[src/rtl/mvau_weight_ctrl_if.sv]
// mvau_weight_ctrl_if -- bundle of the job handshake, the weight-memory read
// port and the weight stream of mvau_weight_ctrl.
//   master : the controller side (drives busy/done, wmem_addr, wt_out/wt_valid)
//   slave  : the environment side (drives start, wmem_out, wt_ready)
// Signals:
//   start/busy/done      job control
//   wmem_addr/wmem_out   synchronous weight memory, data one cycle after addr
//   wt_out/wt_valid/...  valid/ready weight stream toward the MAC array
interface mvau_weight_ctrl_if #(
  parameter int SIMD         = 2,
  parameter int TW           = 1,
  parameter int WMEM_ADDR_BW = 4
) ();
  logic                    start;
  logic                    busy;
  logic                    done;
  logic [WMEM_ADDR_BW-1:0] wmem_addr;
  logic [SIMD*TW-1:0]      wmem_out;
  logic [SIMD*TW-1:0]      wt_out;
  logic                    wt_valid;
  logic                    wt_ready;

  modport master (
    input  start, wmem_out, wt_ready,
    output busy, done, wmem_addr, wt_out, wt_valid
  );

  modport slave (
    output start, wmem_out, wt_ready,
    input  busy, done, wmem_addr, wt_out, wt_valid
  );
endinterface

[src/rtl/mvau_weight_ctrl.sv]
// mvau_weight_ctrl -- streams the weight memory NUM_REPS times per job.
// Reads are issued only when the 2-entry output FIFO is guaranteed to have a
// slot for the returning word, so the stream never overflows and still runs
// at one word per cycle while wt_ready stays high.
// Ports:
//   aclk    clock, rising edge
//   areset  synchronous active-high reset
//   bus     mvau_weight_ctrl_if.master (start/busy/done, memory port, stream)
module mvau_weight_ctrl #(
  parameter int SIMD         = 2,
  parameter int TW           = 1,
  parameter int WMEM_DEPTH   = 4,
  parameter int WMEM_ADDR_BW = 4,
  parameter int NUM_REPS     = 1
) (
  input  logic                aclk,
  input  logic                areset,
  mvau_weight_ctrl_if.master  bus
);
  localparam int DW      = SIMD * TW;
  localparam int PASS_BW = (NUM_REPS > 1) ? $clog2(NUM_REPS) : 1;
  localparam logic [WMEM_ADDR_BW-1:0] LAST_ADDR = WMEM_ADDR_BW'(WMEM_DEPTH - 1);
  localparam logic [PASS_BW-1:0]      LAST_PASS = PASS_BW'(NUM_REPS - 1);

  typedef enum logic [1:0] {IDLE, RUN, DRAIN} state_t;

  state_t                  state_q, state_d;
  logic [WMEM_ADDR_BW-1:0] cnt_q;      // next address to issue
  logic [WMEM_ADDR_BW-1:0] addr_q;     // last issued address
  logic [PASS_BW-1:0]      pass_q;
  logic                    inflight_q; // read issued last cycle, data arrives now
  logic [1:0]              occ_q;
  logic [DW-1:0]           head_q, tail_q;

  logic       pop, issue, last_issue, drained;
  logic [2:0] credit;

  assign pop        = (occ_q != 2'd0) && bus.wt_ready;
  // Slots committed after this cycle: stored + returning - leaving.
  assign credit     = {1'b0, occ_q} + {2'b0, inflight_q} - {2'b0, pop};
  assign issue      = (state_q == RUN) && (credit < 3'd2);
  assign last_issue = issue && (cnt_q == LAST_ADDR) && (pass_q == LAST_PASS);
  assign drained    = !inflight_q && (occ_q == 2'd0);

  // Address is shown combinationally in the issue cycle; otherwise it holds.
  assign bus.wmem_addr = issue ? cnt_q : addr_q;
  assign bus.wt_out    = head_q;
  assign bus.wt_valid  = (occ_q != 2'd0);

  always_comb begin
    state_d  = state_q;
    bus.busy = 1'b0;
    bus.done = 1'b0;
    case (state_q)
      IDLE:  if (bus.start) state_d = RUN;
      RUN: begin
        bus.busy = 1'b1;
        if (last_issue) state_d = DRAIN;
      end
      DRAIN: begin
        bus.busy = 1'b1;
        if (drained) begin
          bus.done = 1'b1;
          state_d  = IDLE;
        end
      end
      default: state_d = IDLE;
    endcase
  end

  always_ff @(posedge aclk) begin
    if (areset) begin
      state_q    <= IDLE;
      cnt_q      <= '0;
      addr_q     <= '0;
      pass_q     <= '0;
      inflight_q <= 1'b0;
      occ_q      <= 2'd0;
      head_q     <= '0;
      tail_q     <= '0;
    end else begin
      state_q    <= state_d;
      inflight_q <= issue;

      if (issue) begin
        addr_q <= cnt_q;
        if (cnt_q == LAST_ADDR) begin
          cnt_q  <= '0;
          // Final wrap of the job leaves the pass counter ready for the next start.
          pass_q <= last_issue ? '0 : pass_q + PASS_BW'(1);
        end else begin
          cnt_q <= cnt_q + WMEM_ADDR_BW'(1);
        end
      end

      // Returning data (inflight_q) is the push side of the FIFO.
      case ({inflight_q, pop})
        2'b10: begin
          if (occ_q == 2'd0) head_q <= bus.wmem_out;
          else               tail_q <= bus.wmem_out;
          occ_q <= occ_q + 2'd1;
        end
        2'b01: begin
          if (occ_q == 2'd2) head_q <= tail_q;
          occ_q <= occ_q - 2'd1;
        end
        2'b11: begin
          if (occ_q == 2'd1) head_q <= bus.wmem_out;
          else begin
            head_q <= tail_q;
            tail_q <= bus.wmem_out;
          end
        end
        default: ;
      endcase
    end
  end
endmodule

[src/flat_wrapper.sv]
// flat-port wrapper written by rule: the top's interface ports become plain ports
module mvau_weight_ctrl_flat 
#(
  parameter int SIMD         = 2,
  parameter int TW           = 1,
  parameter int WMEM_DEPTH   = 4,
  parameter int WMEM_ADDR_BW = 4,
  parameter int NUM_REPS     = 1
)
  (aclk, areset, bus_start, bus_wmem_out, bus_wt_ready, bus_busy, bus_done, bus_wmem_addr, bus_wt_out, bus_wt_valid);
  mvau_weight_ctrl_if #(.SIMD(SIMD), .TW(TW), .WMEM_ADDR_BW(WMEM_ADDR_BW)) bus_i ();
  input  logic aclk;
  input  logic areset;
  input wire logic [$bits(bus_i.start)-1:0] bus_start;
  input wire logic [$bits(bus_i.wmem_out)-1:0] bus_wmem_out;
  input wire logic [$bits(bus_i.wt_ready)-1:0] bus_wt_ready;
  output wire logic [$bits(bus_i.busy)-1:0] bus_busy;
  output wire logic [$bits(bus_i.done)-1:0] bus_done;
  output wire logic [$bits(bus_i.wmem_addr)-1:0] bus_wmem_addr;
  output wire logic [$bits(bus_i.wt_out)-1:0] bus_wt_out;
  output wire logic [$bits(bus_i.wt_valid)-1:0] bus_wt_valid;
  assign bus_i.start = bus_start;
  assign bus_i.wmem_out = bus_wmem_out;
  assign bus_i.wt_ready = bus_wt_ready;
  assign bus_busy = bus_i.busy;
  assign bus_done = bus_i.done;
  assign bus_wmem_addr = bus_i.wmem_addr;
  assign bus_wt_out = bus_i.wt_out;
  assign bus_wt_valid = bus_i.wt_valid;
  mvau_weight_ctrl #(.SIMD(SIMD), .TW(TW), .WMEM_DEPTH(WMEM_DEPTH), .WMEM_ADDR_BW(WMEM_ADDR_BW), .NUM_REPS(NUM_REPS)) u_core (.aclk(aclk), .areset(areset), .bus(bus_i));
endmodule
[config.mk]
export PLATFORM = ihp-sg13g2
export DESIGN_NAME = mvau_weight_ctrl_flat
export DESIGN_NICKNAME = d
export VERILOG_FILES = /design/src/rtl/mvau_weight_ctrl_if.sv /design/src/rtl/mvau_weight_ctrl.sv /design/src/flat_wrapper.sv
export SDC_FILE = /design/constraint.sdc
export NUM_CORES = 1
export LEC_CHECK = 0
export ABC_AREA = 1
export BUFFER_PORTS_ARGS = -buffer_cell sg13g2_buf_2
export CAP_MARGIN = 20
export CORE_MARGIN = 17
export CORE_UTILIZATION = 40
export CTS_CLUSTER_DIAMETER = 60
export DETAILED_ROUTE_END_ITERATION = 8
export HOLD_SLACK_MARGIN = 0.1
export PLACE_DENSITY = 0.63
export SYNTH_ARGS = -nofsm -noshare
export SYNTH_HDL_FRONTEND = slang
export SYNTH_SLANG_ARGS = --single-unit
export TNS_END_PERCENT = 20
[constraint.sdc]
create_clock -name aclk -period 2.7 [get_ports aclk]
set_input_delay 0 -clock aclk [delete_from_list [all_inputs] [get_ports aclk]]
set_output_delay 0 -clock aclk [all_outputs]
set_load 0.1 [all_outputs]
; After elaboration in Yosys (flattened, before gate mapping)
; Index checks and enable logic that the tools add are counted.
[op_classes]
addsub = 6
mul = 0
div = 0
magnitude_cmp = 1
n_eq_ne = 15
shift = 0
mux = 18
bitwise_logic = 1
n_reduce_logical = 17
[op_table]
columns = operator, count
row1 = $mux 2, 8
row2 = $pmux 2 s3, 2
row3 = $reduce_and 3->1, 3
row4 = $eq 2x2->1 const B, 4
row5 = $mux 4, 2
row6 = $ne 2x1->1 const B, 4
row7 = $pmux 2 s2, 2
row8 = $eq 2x1->1 const B, 3
row9 = $ne 2x2->1 const B, 3
row10 = $reduce_bool 2->1, 3
row11 = $logic_and 1x1->1, 5
row12 = $add 4x1->4 const B, 1
row13 = $eq 4x2->1 const B, 1
row14 = $logic_not 2->1, 2
row15 = $mux 1, 4
row16 = $add 2x1->3, 1
row17 = $lt 3x2->1 const B, 1
row18 = $reduce_bool 3->1, 1
row19 = $sub 3x1->3, 1
row20 = $add 2x1->2 const B, 1
row21 = $reduce_and 2->1, 1
row22 = $reduce_or 2->1, 1
row23 = $sub 2x1->2 const B, 1
row24 = $add 1x1->1 const B, 1
row25 = 2 further kinds, 2
[totals]
ff_bits = 18
latchBits = 0
ramBits = 0
romBits = 0
mem_count = 0

; Logic depth before layout (Yosys ltp)
; Gate-level depths: netlist of the first run.
[logic_depth]
ltp_word = 9
ltp_mapped = 10

; Least setup slack after synthesis of the first run
; Ideal clock, no wire load.
[synth_timing]
path_kind = reg-to-output
startpoint = register u_core.occ_q[1]
endpoint = output bus_done
arrival_ns = 1.611
required_time_ns = 2.700
path_slack_ns = 1.089
stages_incl_launch_ff = 6
cell_sequence = dfrbpq_1 > inv_4 > nand2_2 > inv_1 > nand2_1 > nor3_1
[synth_between]
elab_chain_len = 4
[synth_rtl]
columns = element, line
row1 = "start, declared", mvau_weight_ctrl.sv:32  ; logic [1:0] occ_q;
row2 = "start signal, assigned", mvau_weight_ctrl.sv:101  ; occ_q <= occ_q + 2'd1;
row3 = "start signal, assigned", mvau_weight_ctrl.sv:105  ; occ_q <= occ_q - 2'd1;
row4 = $logic_not 2->1, mvau_weight_ctrl.sv:43  ; assign drained = !inflight_q && (occ_q == 2'd0);
row5 = $logic_and 1x1->1, mvau_weight_ctrl.sv:43
row6 = $mux 1, mvau_weight_ctrl.sv:62  ; if (drained) begin
row7 = $mux 1, mvau_weight_ctrl.sv:54  ; case (state_q)
row8 = "end, declared", flat_wrapper.sv:18  ; output wire logic [$bits(bus_i.done)-1:0] bus_done;
; Every way passes these cells.

; Worst setup path after layout of the first run
[layout_timing]
startpoint = register u_core.inflight_q
endpoint = output bus_wmem_addr[2]
[layout_between]
elab_chain_len = 5
[layout_rtl]
columns = element, line
row1 = "start, declared", mvau_weight_ctrl.sv:31  ; logic inflight_q;
row2 = "start signal, assigned", mvau_weight_ctrl.sv:83  ; inflight_q <= issue;
row3 = $add 2x1->3, mvau_weight_ctrl.sv:40  ; assign credit = {1'b0, occ_q} + {2'b0, inflight_q} - {2'b0, pop};
row4 = $sub 3x1->3, mvau_weight_ctrl.sv:40
row5 = $lt 3x2->1, mvau_weight_ctrl.sv:41  ; assign issue = (state_q == RUN) && (credit < 3'd2);
row6 = $logic_and 1x1->1, mvau_weight_ctrl.sv:41
row7 = $mux 4, n/a
row8 = "end, declared", flat_wrapper.sv:19  ; output wire logic [$bits(bus_i.wmem_addr)-1:0] bus_wmem_addr;
; Every way passes these cells.

==> results of run 1 <==
worst max-delay path: stages, from the launching register on:
cell and delay [ps]:
dfrbpq_1 230, inv_4 50, nand4_1 180, nand2_1 70, inv_1 70, nor2_2 150
inv_4 60, nor2_1 70, a21o_1 90, inv_1 30, buf_2 180
flip-flops by register name, indices dropped and copies added (netlist names):
name / flops
u_core.bus.wt_out: 2
u_core.pass_q: 1
u_core.tail_q: 2
u_core.cnt_q: 4
u_core.addr_q: 4
u_core.state_q: 2
u_core.occ_q: 2
u_core.inflight_q: 1
metal layers:
layer / routed length, um / global-route usage / vias up
Metal1: - / - / 428
Metal4: 84 / 0.00307 / 0
Metal2: 1650 / 0.125 / 330
Metal5: 0 / 0 / -
Metal3: 1070 / 0.0628 / 20
cell type report:
| class | instances | area (um^2) | area share |
|---|---|---|---|
| clock buffers | 5 | 45.4 | 0.0221 |
| clock inverters | 2 | 10.9 | 0.00531 |
| flip-flops and latches | 18 | 882 | 0.430 |
| multi-input cells | 70 | 664 | 0.324 |
| repair buffers | 20 | 207 | 0.101 |
| tie cells | 18 | 131 | 0.0637 |
| inverters | 17 | 111 | 0.0540 |
how the worst max path moves through the flow:
stage                                 start               end  cells past startpoint
after floorplan             u_core.occ_q[1]          bus_done                      5
after global placement    u_core.inflight_q  bus_wmem_addr[2]                      9
after detailed placement  u_core.inflight_q  bus_wmem_addr[2]                     10
after CTS                 u_core.inflight_q  bus_wmem_addr[2]                     10
after global routing        u_core.occ_q[0]  bus_wmem_addr[2]                     11
final                     u_core.inflight_q  bus_wmem_addr[2]                     10
power by group through the flow:
stage	Combinational [mW]	Clock, mW	Sequential, mW
global route	0.133	0.117	0.390
CTS	0.123	0.105	0.389
floorplan	0.0832	0	0.406
detailed placement	0.119	0	0.396
finish	0.122	0.102	0.390
global placement	0.116	0	0.395
through the flow:
| step | util | std cells | hold WS [ps] | area, um^2 |
|---|---|---|---|---|
| floorplan | - | 125 | 118 | 1800 |
| global placement | 0.496 | 139 | 180 | 1930 |
| detailed placement | 0.496 | 139 | 184 | 1930 |
| CTS | 0.527 | 150 | 140 | 2050 |
| global route | 0.527 | 150 | 150 | 2050 |
| finish | 0.527 | 150 | 143 | 2050 |
cell families after synthesis:
family                 synth area share
AO/OA/AOI/OAI                     0.101
AND/OR/NAND/NOR                   0.249
XOR/XNOR                         0.0346
flip-flops                        0.525
buffers and inverters            0.0746
other                           0.00432
multiplexers                     0.0119
synth_stat cells (2+ instances only):
master,count,share of area
inv_4,3,0.019
nor2_1,14,0.061
nand2b_1,2,0.011
o21ai_1,4,0.022
a221oi_1,2,0.017
nor3_1,7,0.038
xnor2_1,3,0.026
dfrbpq_1,18,0.53
nand2_1,10,0.043
inv_1,13,0.042
nand2_2,4,0.026
buf_1,2,0.0086
nand3_1,5,0.027
a21oi_1,10,0.054
cell usage in the layout (no fill, tap or decap):
cell type / count
buf_2: 19
dfrbpq_1: 18
tiehi: 18
inv_1: 15
nor2_1: 14
nand2_1: 10
a21oi_1: 10
nor3_1: 7
nand3_1: 5
nand2_2: 4
o21ai_1: 4
dlygate4sd3_1: 4
inv_4: 3
xnor2_1: 3
nand2b_1: 2
a221oi_1: 2
buf_1: 2
inv_2: 1
nand4_1: 1
nor2_2: 1
a21o_1: 1
xor2_1: 1
mux2_2: 1
nor3_2: 1
and2_1: 1
and3_1: 1
nor2b_2: 1
timing repair:
action	in CTS	in global routing
endpoints found under the hold margin	9	0
setup buffers	0	0
hold buffers	4	0
==> results.sh, run 1 <==
export IMPL_fill_cells=237
export IMPL_vias=778
export IMPL_cts_resized=0
export IMPL_ys_flop_type="dfrbpq_1"
export IMPL_core_area_mm2=0.00389
export IMPL_p_per_area_mw_per_mm2=299
export IMPL_clk_path_buf_depth=2
export IMPL_cts_htree_levels=2
export IMPL_drc=0
export IMPL_portBuffers=14
export IMPL_cts_made_buffers=5
export IMPL_num_antenna_cells=0
export IMPL_post_place_ws_ps=1520
export IMPL_antenna_found_initial=0
export IMPL_synth_distinct_cells=25
export IMPL_worstMarginPinSlew_ps=216
export IMPL_hp_class="input port to flop"
export IMPL_maxCapViolCount=0
export IMPL_slew_headroom=0.914
export IMPL_path_class="flop to output pin"
export IMPL_skew_ps=4.50
export IMPL_via_per_inst=5.19
export IMPL_hold_start="bus_wt_ready"
export IMPL_reg2reg_depth=7
export IMPL_hold_viol=0
export IMPL_syn_mean_instance_area_um2=15.5
export IMPL_finalSetupViolations=0
export IMPL_power_mw=0.614
export IMPL_wl_mm=2.81
export IMPL_grt_use_total=0.0457
export IMPL_fmaxAchievable_ghz=0.719
export IMPL_clock_root_buffer="buf_2"
export IMPL_initial_core_util=0.431
export IMPL_num_rows=16
export IMPL_die_h_um=98.8
export IMPL_critical_path_arrival_ps=1390
export IMPL_p_clk_frac=0.166
export IMPL_clk_pin_slew_worst_paths_ps=60
export IMPL_grt_pass1_wl_mm=4.68
export IMPL_p_int_mw=0.452
export IMPL_ys_seq_area_frac=0.525
export IMPL_fin_ws_ps=1310
export IMPL_layout_nets=156
export IMPL_power_frac_seq=0.635
export IMPL_rsz0062_at_grt="false"
export IMPL_slew_viol_final=0
export IMPL_r2r_slack_ps=1530
export IMPL_reg2reg_to="u_core.addr_q[3]"
export IMPL_grt_pass1_vias=861
export IMPL_syn_cell_area_mm2=0.00168
export IMPL_drive_gt1_frac=0.207
export IMPL_place_gp_congestion=0.453
export IMPL_holdPathStages=5
export IMPL_worstReg2RegStart="u_core.inflight_q"
export IMPL_cts_tree="built"
export IMPL_nWellTaps=0
export IMPL_critical_path_max_fanout=7
export IMPL_avgRoutedWirePerCell_um=18.7
export IMPL_grt_overflow=0
export IMPL_io_pins=15
export IMPL_grt_max_degree=9
export IMPL_critPathLaunchType="flop"
export IMPL_dieArea_mm2=0.00976
export IMPL_p_leak_nw=121
export IMPL_cts_sinks=18
export IMPL_fin_crit_ps=1390
export IMPL_p_sw_frac=0.263
export IMPL_dp_hpwl_mm=2.18
export IMPL_drt_iter0_markers=29
export IMPL_holdPathEnd="u_core.occ_q[0]"
export IMPL_ys_seq_elements=18
export IMPL_yosysWarnings=1
export IMPL_drv_fanout=0
export IMPL_cp_end_kind="output pin"
export IMPL_combPwrFrac=0.199
export IMPL_ant_nets=0
export IMPL_cp_required_ps=2700
export IMPL_syn_to_final_growth_pct=22.2
export IMPL_synth_cells=108
export IMPL_finalSetupTns_ps=0
export IMPL_period_share=0.515
export IMPL_dieWidth_um=98.8
export IMPL_ir_drop_mv=1.16
export IMPL_status="completed"
export IMPL_switchingPower_mw=0.162
export IMPL_clk_latency_ps=200
export IMPL_dr_pass1_iters=4
(Power assumes the default switching activity.)
==> run 2, diff against run 1 <==
- ABC_AREA: 1 -> 0
- clock period: 2.7 -> 1.31 ns (I/O delays scaled with it)
==> run 2 against run 1 <==
Net effect: synthesized cell count grew 1.9%; sequential share of layout area shrank 2.6 points; final area grew 6.5%; final cell count grew 4.0%; critical path depth shrank 4; power grew 78%; worst hold slack lost 44 ps; non-clock buffer count grew 7; critical path type unchanged; sequential cell count is the same.
==> results.sh, run 2 <==
export IMPL_status="completed"
export IMPL_synth_xor_area_frac=0.00810
export IMPL_layout_common_cells="buf_2, dfrbpq_1, tiehi"
export IMPL_syn_to_final_growth_pct=21.8
export IMPL_cts_tree="built"
export IMPL_synth_distinct_cells=27
export IMPL_ys_seq_elements=18
export IMPL_cp_end_kind="output pin"
export IMPL_ir_drop_mv=2.96
export IMPL_drv_fanout=0
export IMPL_rsz0062_at_grt="false"
export IMPL_num_rows=17
export IMPL_finalSetupViolations=0
export IMPL_grt_overflow=0
export IMPL_dieArea_mm2=0.0102
export IMPL_skew_ps=5.86
export IMPL_critical_path_max_fanout=4
export IMPL_grt_max_degree=9
export IMPL_path_class="flop to output pin"
export IMPL_drive_gt1_frac=0.167
export IMPL_dieWidth_um=101
export IMPL_crit_chain="o21ai_1, a21oi_2, buf_4, o21ai_1, nand2_1, buf_2"
export IMPL_synth_common_cells="dfrbpq_1, o21ai_1, a21oi_1"
export IMPL_grt_pass1_wl_mm=4.76
export IMPL_cp_required_ps=1310
export IMPL_syn_mean_instance_area_um2=16.3
export IMPL_wl_mm=2.92
export IMPL_maxCapViolCount=0
export IMPL_top_regs="u_core.addr_q x4, u_core.cnt_q x4"
export IMPL_ant_nets=0
export IMPL_initial_core_util=0.421
export IMPL_synth_simple_area_share=0.206
export IMPL_slowest_stage="dfrbpq_1"
export IMPL_via_per_inst=5.50
export IMPL_place_gp_congestion=0.476
export IMPL_nWellTaps=0
export IMPL_cts_htree_levels=2
export IMPL_place_area_mm2=0.00204
export IMPL_cts_sinks=18
export IMPL_synth_cells=110
export IMPL_layout_nets=162
export IMPL_clk_path_buf_depth=2
export IMPL_drt_iter0_markers=54
export IMPL_die_h_um=101
export IMPL_fmaxAchievable_ghz=0.866
export IMPL_critical_path_arrival_ps=1160
export IMPL_yosysTopAreaCell="dfrbpq_1"
export IMPL_postLayoutCoreUtil=0.513
export IMPL_hold_viol=0
export IMPL_worstMarginPinSlew_ps=224
export IMPL_power_mw=1.09
export IMPL_hp_class="input port to flop"
export IMPL_synthMuxAreaShare=0.0709
export IMPL_fin_crit_ps=1160
export IMPL_yosysWarnings=1
export IMPL_synth_top_cell_area_share=0.492
export IMPL_slew_viol_final=0
export IMPL_hold_slack_ps=98.5
export IMPL_num_antenna_cells=0
export IMPL_ys_seq_area_frac=0.492
export IMPL_ys_flop_type="dfrbpq_1"
export IMPL_synth_comb_area_leader="simple AND/OR/NAND/NOR gates"
export IMPL_io_pins=15
export IMPL_syn_cell_area_mm2=0.00179
export IMPL_critPathMaxStageDelay_ps=210
export IMPL_critPathLaunchType="flop"
export IMPL_period_share=0.882
export IMPL_fin_area_mm2=0.00218
export IMPL_post_synth_top_count_cell="dfrbpq_1"
export IMPL_avgRoutedWirePerCell_um=18.7
export IMPL_clock_root_buffer="buf_2"
export IMPL_grt_use_total=0.0429
export IMPL_core_area_mm2=0.00426
export IMPL_finalSetupTns_ps=0
export IMPL_layout_commonest_cell="buf_2"
export IMPL_portBuffers=14
export IMPL_clk_pin_slew_worst_paths_ps=50
export IMPL_grt_pass1_vias=823
export IMPL_antenna_found_initial=0
export IMPL_cts_made_buffers=5
export IMPL_p_per_area_mw_per_mm2=502
export IMPL_slew_headroom=0.911
export IMPL_drc=0
export IMPL_clk_latency_ps=200
export IMPL_dp_hpwl_mm=2.22
export IMPL_p_leak_nw=137
export IMPL_dr_pass1_iters=4
export IMPL_crit_top_cell="o21ai_1"
export IMPL_synthTopCellsByArea="dfrbpq_1, mux2_1, o21ai_1"
export IMPL_vias=858
export IMPL_synth_compound_area_frac=0.157
==> run 2: worst max-delay path: cells and delay by family (launching register included) <==
family,cells,cell delay [ps]
flops,1,210
compound gates,3,360
simple gates,1,90
buf+inv,2,300
==> run 2: power by group <==
| group | internal, mW | switching, mW | total [mW] |
|---|---|---|---|
| Combinational | 0.0398 | 0.0822 | 0.122 |
| Clock | 0.0804 | 0.127 | 0.207 |
| Sequential | 0.758 | 0.00771 | 0.766 |
| Total | 0.878 | 0.217 | 1.09 |
==> run 2: worst paths after layout <==
check,startpoint,to,slack [ps],depth (start not counted)
worst max-delay path,u_core.inflight_q,bus_wmem_addr[3],150,6
worst min-delay path,bus_wt_ready,u_core.occ_q[0],100,4
worst max register to register,u_core.state_q[0],u_core.state_q[1],250,4
worst min register to register,u_core.pass_q,u_core.pass_q,300,2
==> run 2: area by class of cell <==
class	instances	area (um^2)
clock buffer	5	45.4
multi-input combinational	77	800
fill	260	2070
timing repair buffer	27	265
inverter	9	49.0
sequential	18	882
clock inverter	2	10.9
tie	18	131
==> run 2: stage by stage <==
step / cells / setup WS, ps
floorplan: 127 / 187
global placement: 143 / 300
detailed placement: 143 / 287
CTS: 154 / 70.2
global route: 156 / 10.7
finish: 156 / 155
==> run 2: logic make-up after synthesis <==
kind of cell,count (synthesis)
other,1
buffers and inverters,14
flip-flops,18
XOR/XNOR,1
AND/OR/NAND/NOR,40
multiplexers,7
AO/OA/AOI/OAI,29
==> run 2: routing by layer <==
layer	up-vias	wire length (um)	GRT usage	share of wire
Metal1	464	-	-	-
Metal2	378	1510	0.109	0.52
Metal3	16	1360	0.0681	0.46
Metal4	0	55	0	0.019
Metal5	-	0	0	0
==> run 2: repair_timing <==
action                                  in CTS  in global routing
hold endpoints to repair                     8                  0
gates resized for setup                      0                  0
hold buffers                                 4                  0
endpoints found under the setup margin       0                  2
setup buffers                                0                  2
==> run 3, diff against run 2 <==
- clock period: 1.31 -> 1.1 ns (I/O delays scaled with it)
==> run 3 against run 2 <==
Net effect: the flow now finishes with violations (negative setup slack); combinational power grew 31%; worst hold slack gained 24 ps; register-to-register slack lost 220 ps; global-route usage up 0.26 points; wire length up 5.2%; clock skew is 2.2 ps higher; utilization is 5.2 points higher; via count rose by 3.0%; count of clock-buffer cells in the layout unchanged; final area grew 10%; largest cell class unchanged.
==> results.sh, run 3 (same netlist as run 2, synthesis figures left out) <==
export IMPL_clk_pin_slew_worst_paths_ps=50
export IMPL_fin_crit_ps=1120
export IMPL_initial_core_util=0.421
export IMPL_slew_headroom=0.914
export IMPL_layout_nets=170
export IMPL_cp_end_kind="output pin"
export IMPL_wl_mm=3.08
export IMPL_seqCellArea_um2=885
export IMPL_rsz0062_at_grt="true"
export IMPL_p_leak_nw=130
export IMPL_syn_to_final_growth_pct=34.1
export IMPL_wl_metal4_um=42
export IMPL_drt_metal2_wl_mm=1.75
export IMPL_path_class="flop to output pin"
export IMPL_layout_common_cells="tiehi, buf_1, dfrbpq_1"
export IMPL_dieArea_mm2=0.0102
export IMPL_via_per_inst=5.39
export IMPL_drive_gt1_frac=0.207
export IMPL_clock_root_buffer="buf_2"
export IMPL_status="complete, but fails checks"
export IMPL_critPathLaunchType="flop"
export IMPL_antenna_found_initial=0
export IMPL_grt_pass1_vias=904
export IMPL_nWellTaps=0
export IMPL_portBuffers=14
export IMPL_grt_max_degree=9
export IMPL_place_gp_congestion=0.479
export IMPL_skew_ps=8.03
export IMPL_post_place_ws_ps=93.1
export IMPL_place_area_mm2=0.00218
export IMPL_dp_hpwl_mm=2.25
export IMPL_cts_htree_levels=2
export IMPL_final_instance_count_excl_fill=164
export IMPL_clk_path_buf_depth=2
export IMPL_fmaxAchievable_ghz=0.890
export IMPL_hold_viol=0
export IMPL_ir_drop_mv=5.09
export IMPL_p_per_area_mw_per_mm2=548
export IMPL_num_antenna_cells=0
export IMPL_io_pins=15
export IMPL_cp_required_ps=1100
export IMPL_cts_made_buffers=5
export IMPL_worstMarginPinSlew_ps=215
export IMPL_slew_viol_final=0
export IMPL_drv_fanout=0
export IMPL_core_area_mm2=0.00426
export IMPL_drc=0
export IMPL_avgRoutedWirePerCell_um=18.8
export IMPL_dr_pass1_iters=4
export IMPL_placedCellCount=147
export IMPL_fin_area_mm2=0.00240
export IMPL_die_h_um=101
export IMPL_fin_ws_ps=-24.0
export IMPL_critical_path_max_fanout=4
export IMPL_dr_wl_metal3_mm=1.29
export IMPL_hold_slack_ps=123
export IMPL_hp_class="input port to flop"
export IMPL_finalSetupViolations=4
export IMPL_maxCapViolCount=0
export IMPL_layout_commonest_cell="tiehi"
export IMPL_grt_overflow=0
export IMPL_top_regs="u_core.addr_q x4, u_core.cnt_q x4"
export IMPL_drt_iter0_markers=56
export IMPL_grt_use_total=0.0455
export IMPL_cts_sinks=18
export IMPL_period_share=1.02
export IMPL_fill_cells=243
export IMPL_clk_latency_ps=200
export IMPL_dieWidth_um=101
export IMPL_ant_nets=0
export IMPL_num_rows=17
export IMPL_vias=884
export IMPL_cts_tree="built"
export IMPL_multiInputGateArea_um2=827
export IMPL_grt_pass1_wl_mm=5.10
export IMPL_violations="negative setup slack"
export IMPL_finalSetupTns_ps=-76.9
export IMPL_critical_path_arrival_ps=1120
==> run 3: cell types whose count changed in the layout (fill, tap and decap cells not counted), sizes merged <==
| cell | change |
|---|---|
| buf | +8 |
==> run 3: worst max-delay path, stage by stage, from the launching register on <==
cell      delay [ps]
dfrbpq_2         200
o21ai_1          160
a21oi_2          110
buf_1            100
o21ai_1          140
nand2_2          110
buf_16           110
==> run 3: per-stage QoR <==
step	power [mW]	utilization
2_1_floorplan	1.03	-
3_3_place_gp	1.07	0.512
3_5_place_dp	1.07	0.512
4_1_cts	1.33	0.555
5_1_grt	1.37	0.565
6_report	1.32	0.565
==> run 3: report_power, final <==
group / internal, mW / switching [mW]
sequential: 0.904 / 0.00913
clock: 0.0958 / 0.149
combinational: 0.0591 / 0.101
==> run 3: timing repair <==
action / 4_1_cts / 5_1_grt
setup endpoints to repair: 4 / 10
resized for setup: 7 / 6
setup buffers: 6 / 0
endpoints found under the hold margin: 10 / 0
pin swaps: 6 / 9
hold buffers: 4 / 0
==> run 3: worst paths after layout <==
check,from,endpoint,slack (ps),cells past startpoint
worst max-delay path,u_core.occ_q[0],bus_wmem_addr[0],-20,6
worst min-delay path,bus_wt_ready,u_core.occ_q[1],120,4
worst max register to register,u_core.occ_q[0],u_core.state_q[1],30,6
worst min register to register,u_core.pass_q,u_core.pass_q,310,2
==> run 3: layer usage <==
layer,part of all wire,global-route usage,vias to the layer above
Metal4,0.014,0,0
Metal5,0,0,-
Metal1,-,-,478
Metal3,0.42,0.0674,12
Metal2,0.57,0.122,394
==> run 3: layout make-up <==
class / instances / share of cell area
Clock buffer: 5 / 0.0189
Tie cell: 18 / 0.0543
Clock inverter: 2 / 0.00453
Multi-Input combinational cell: 77 / 0.344
Timing Repair Buffer: 35 / 0.189
Inverter: 9 / 0.0204
Sequential cell: 18 / 0.368
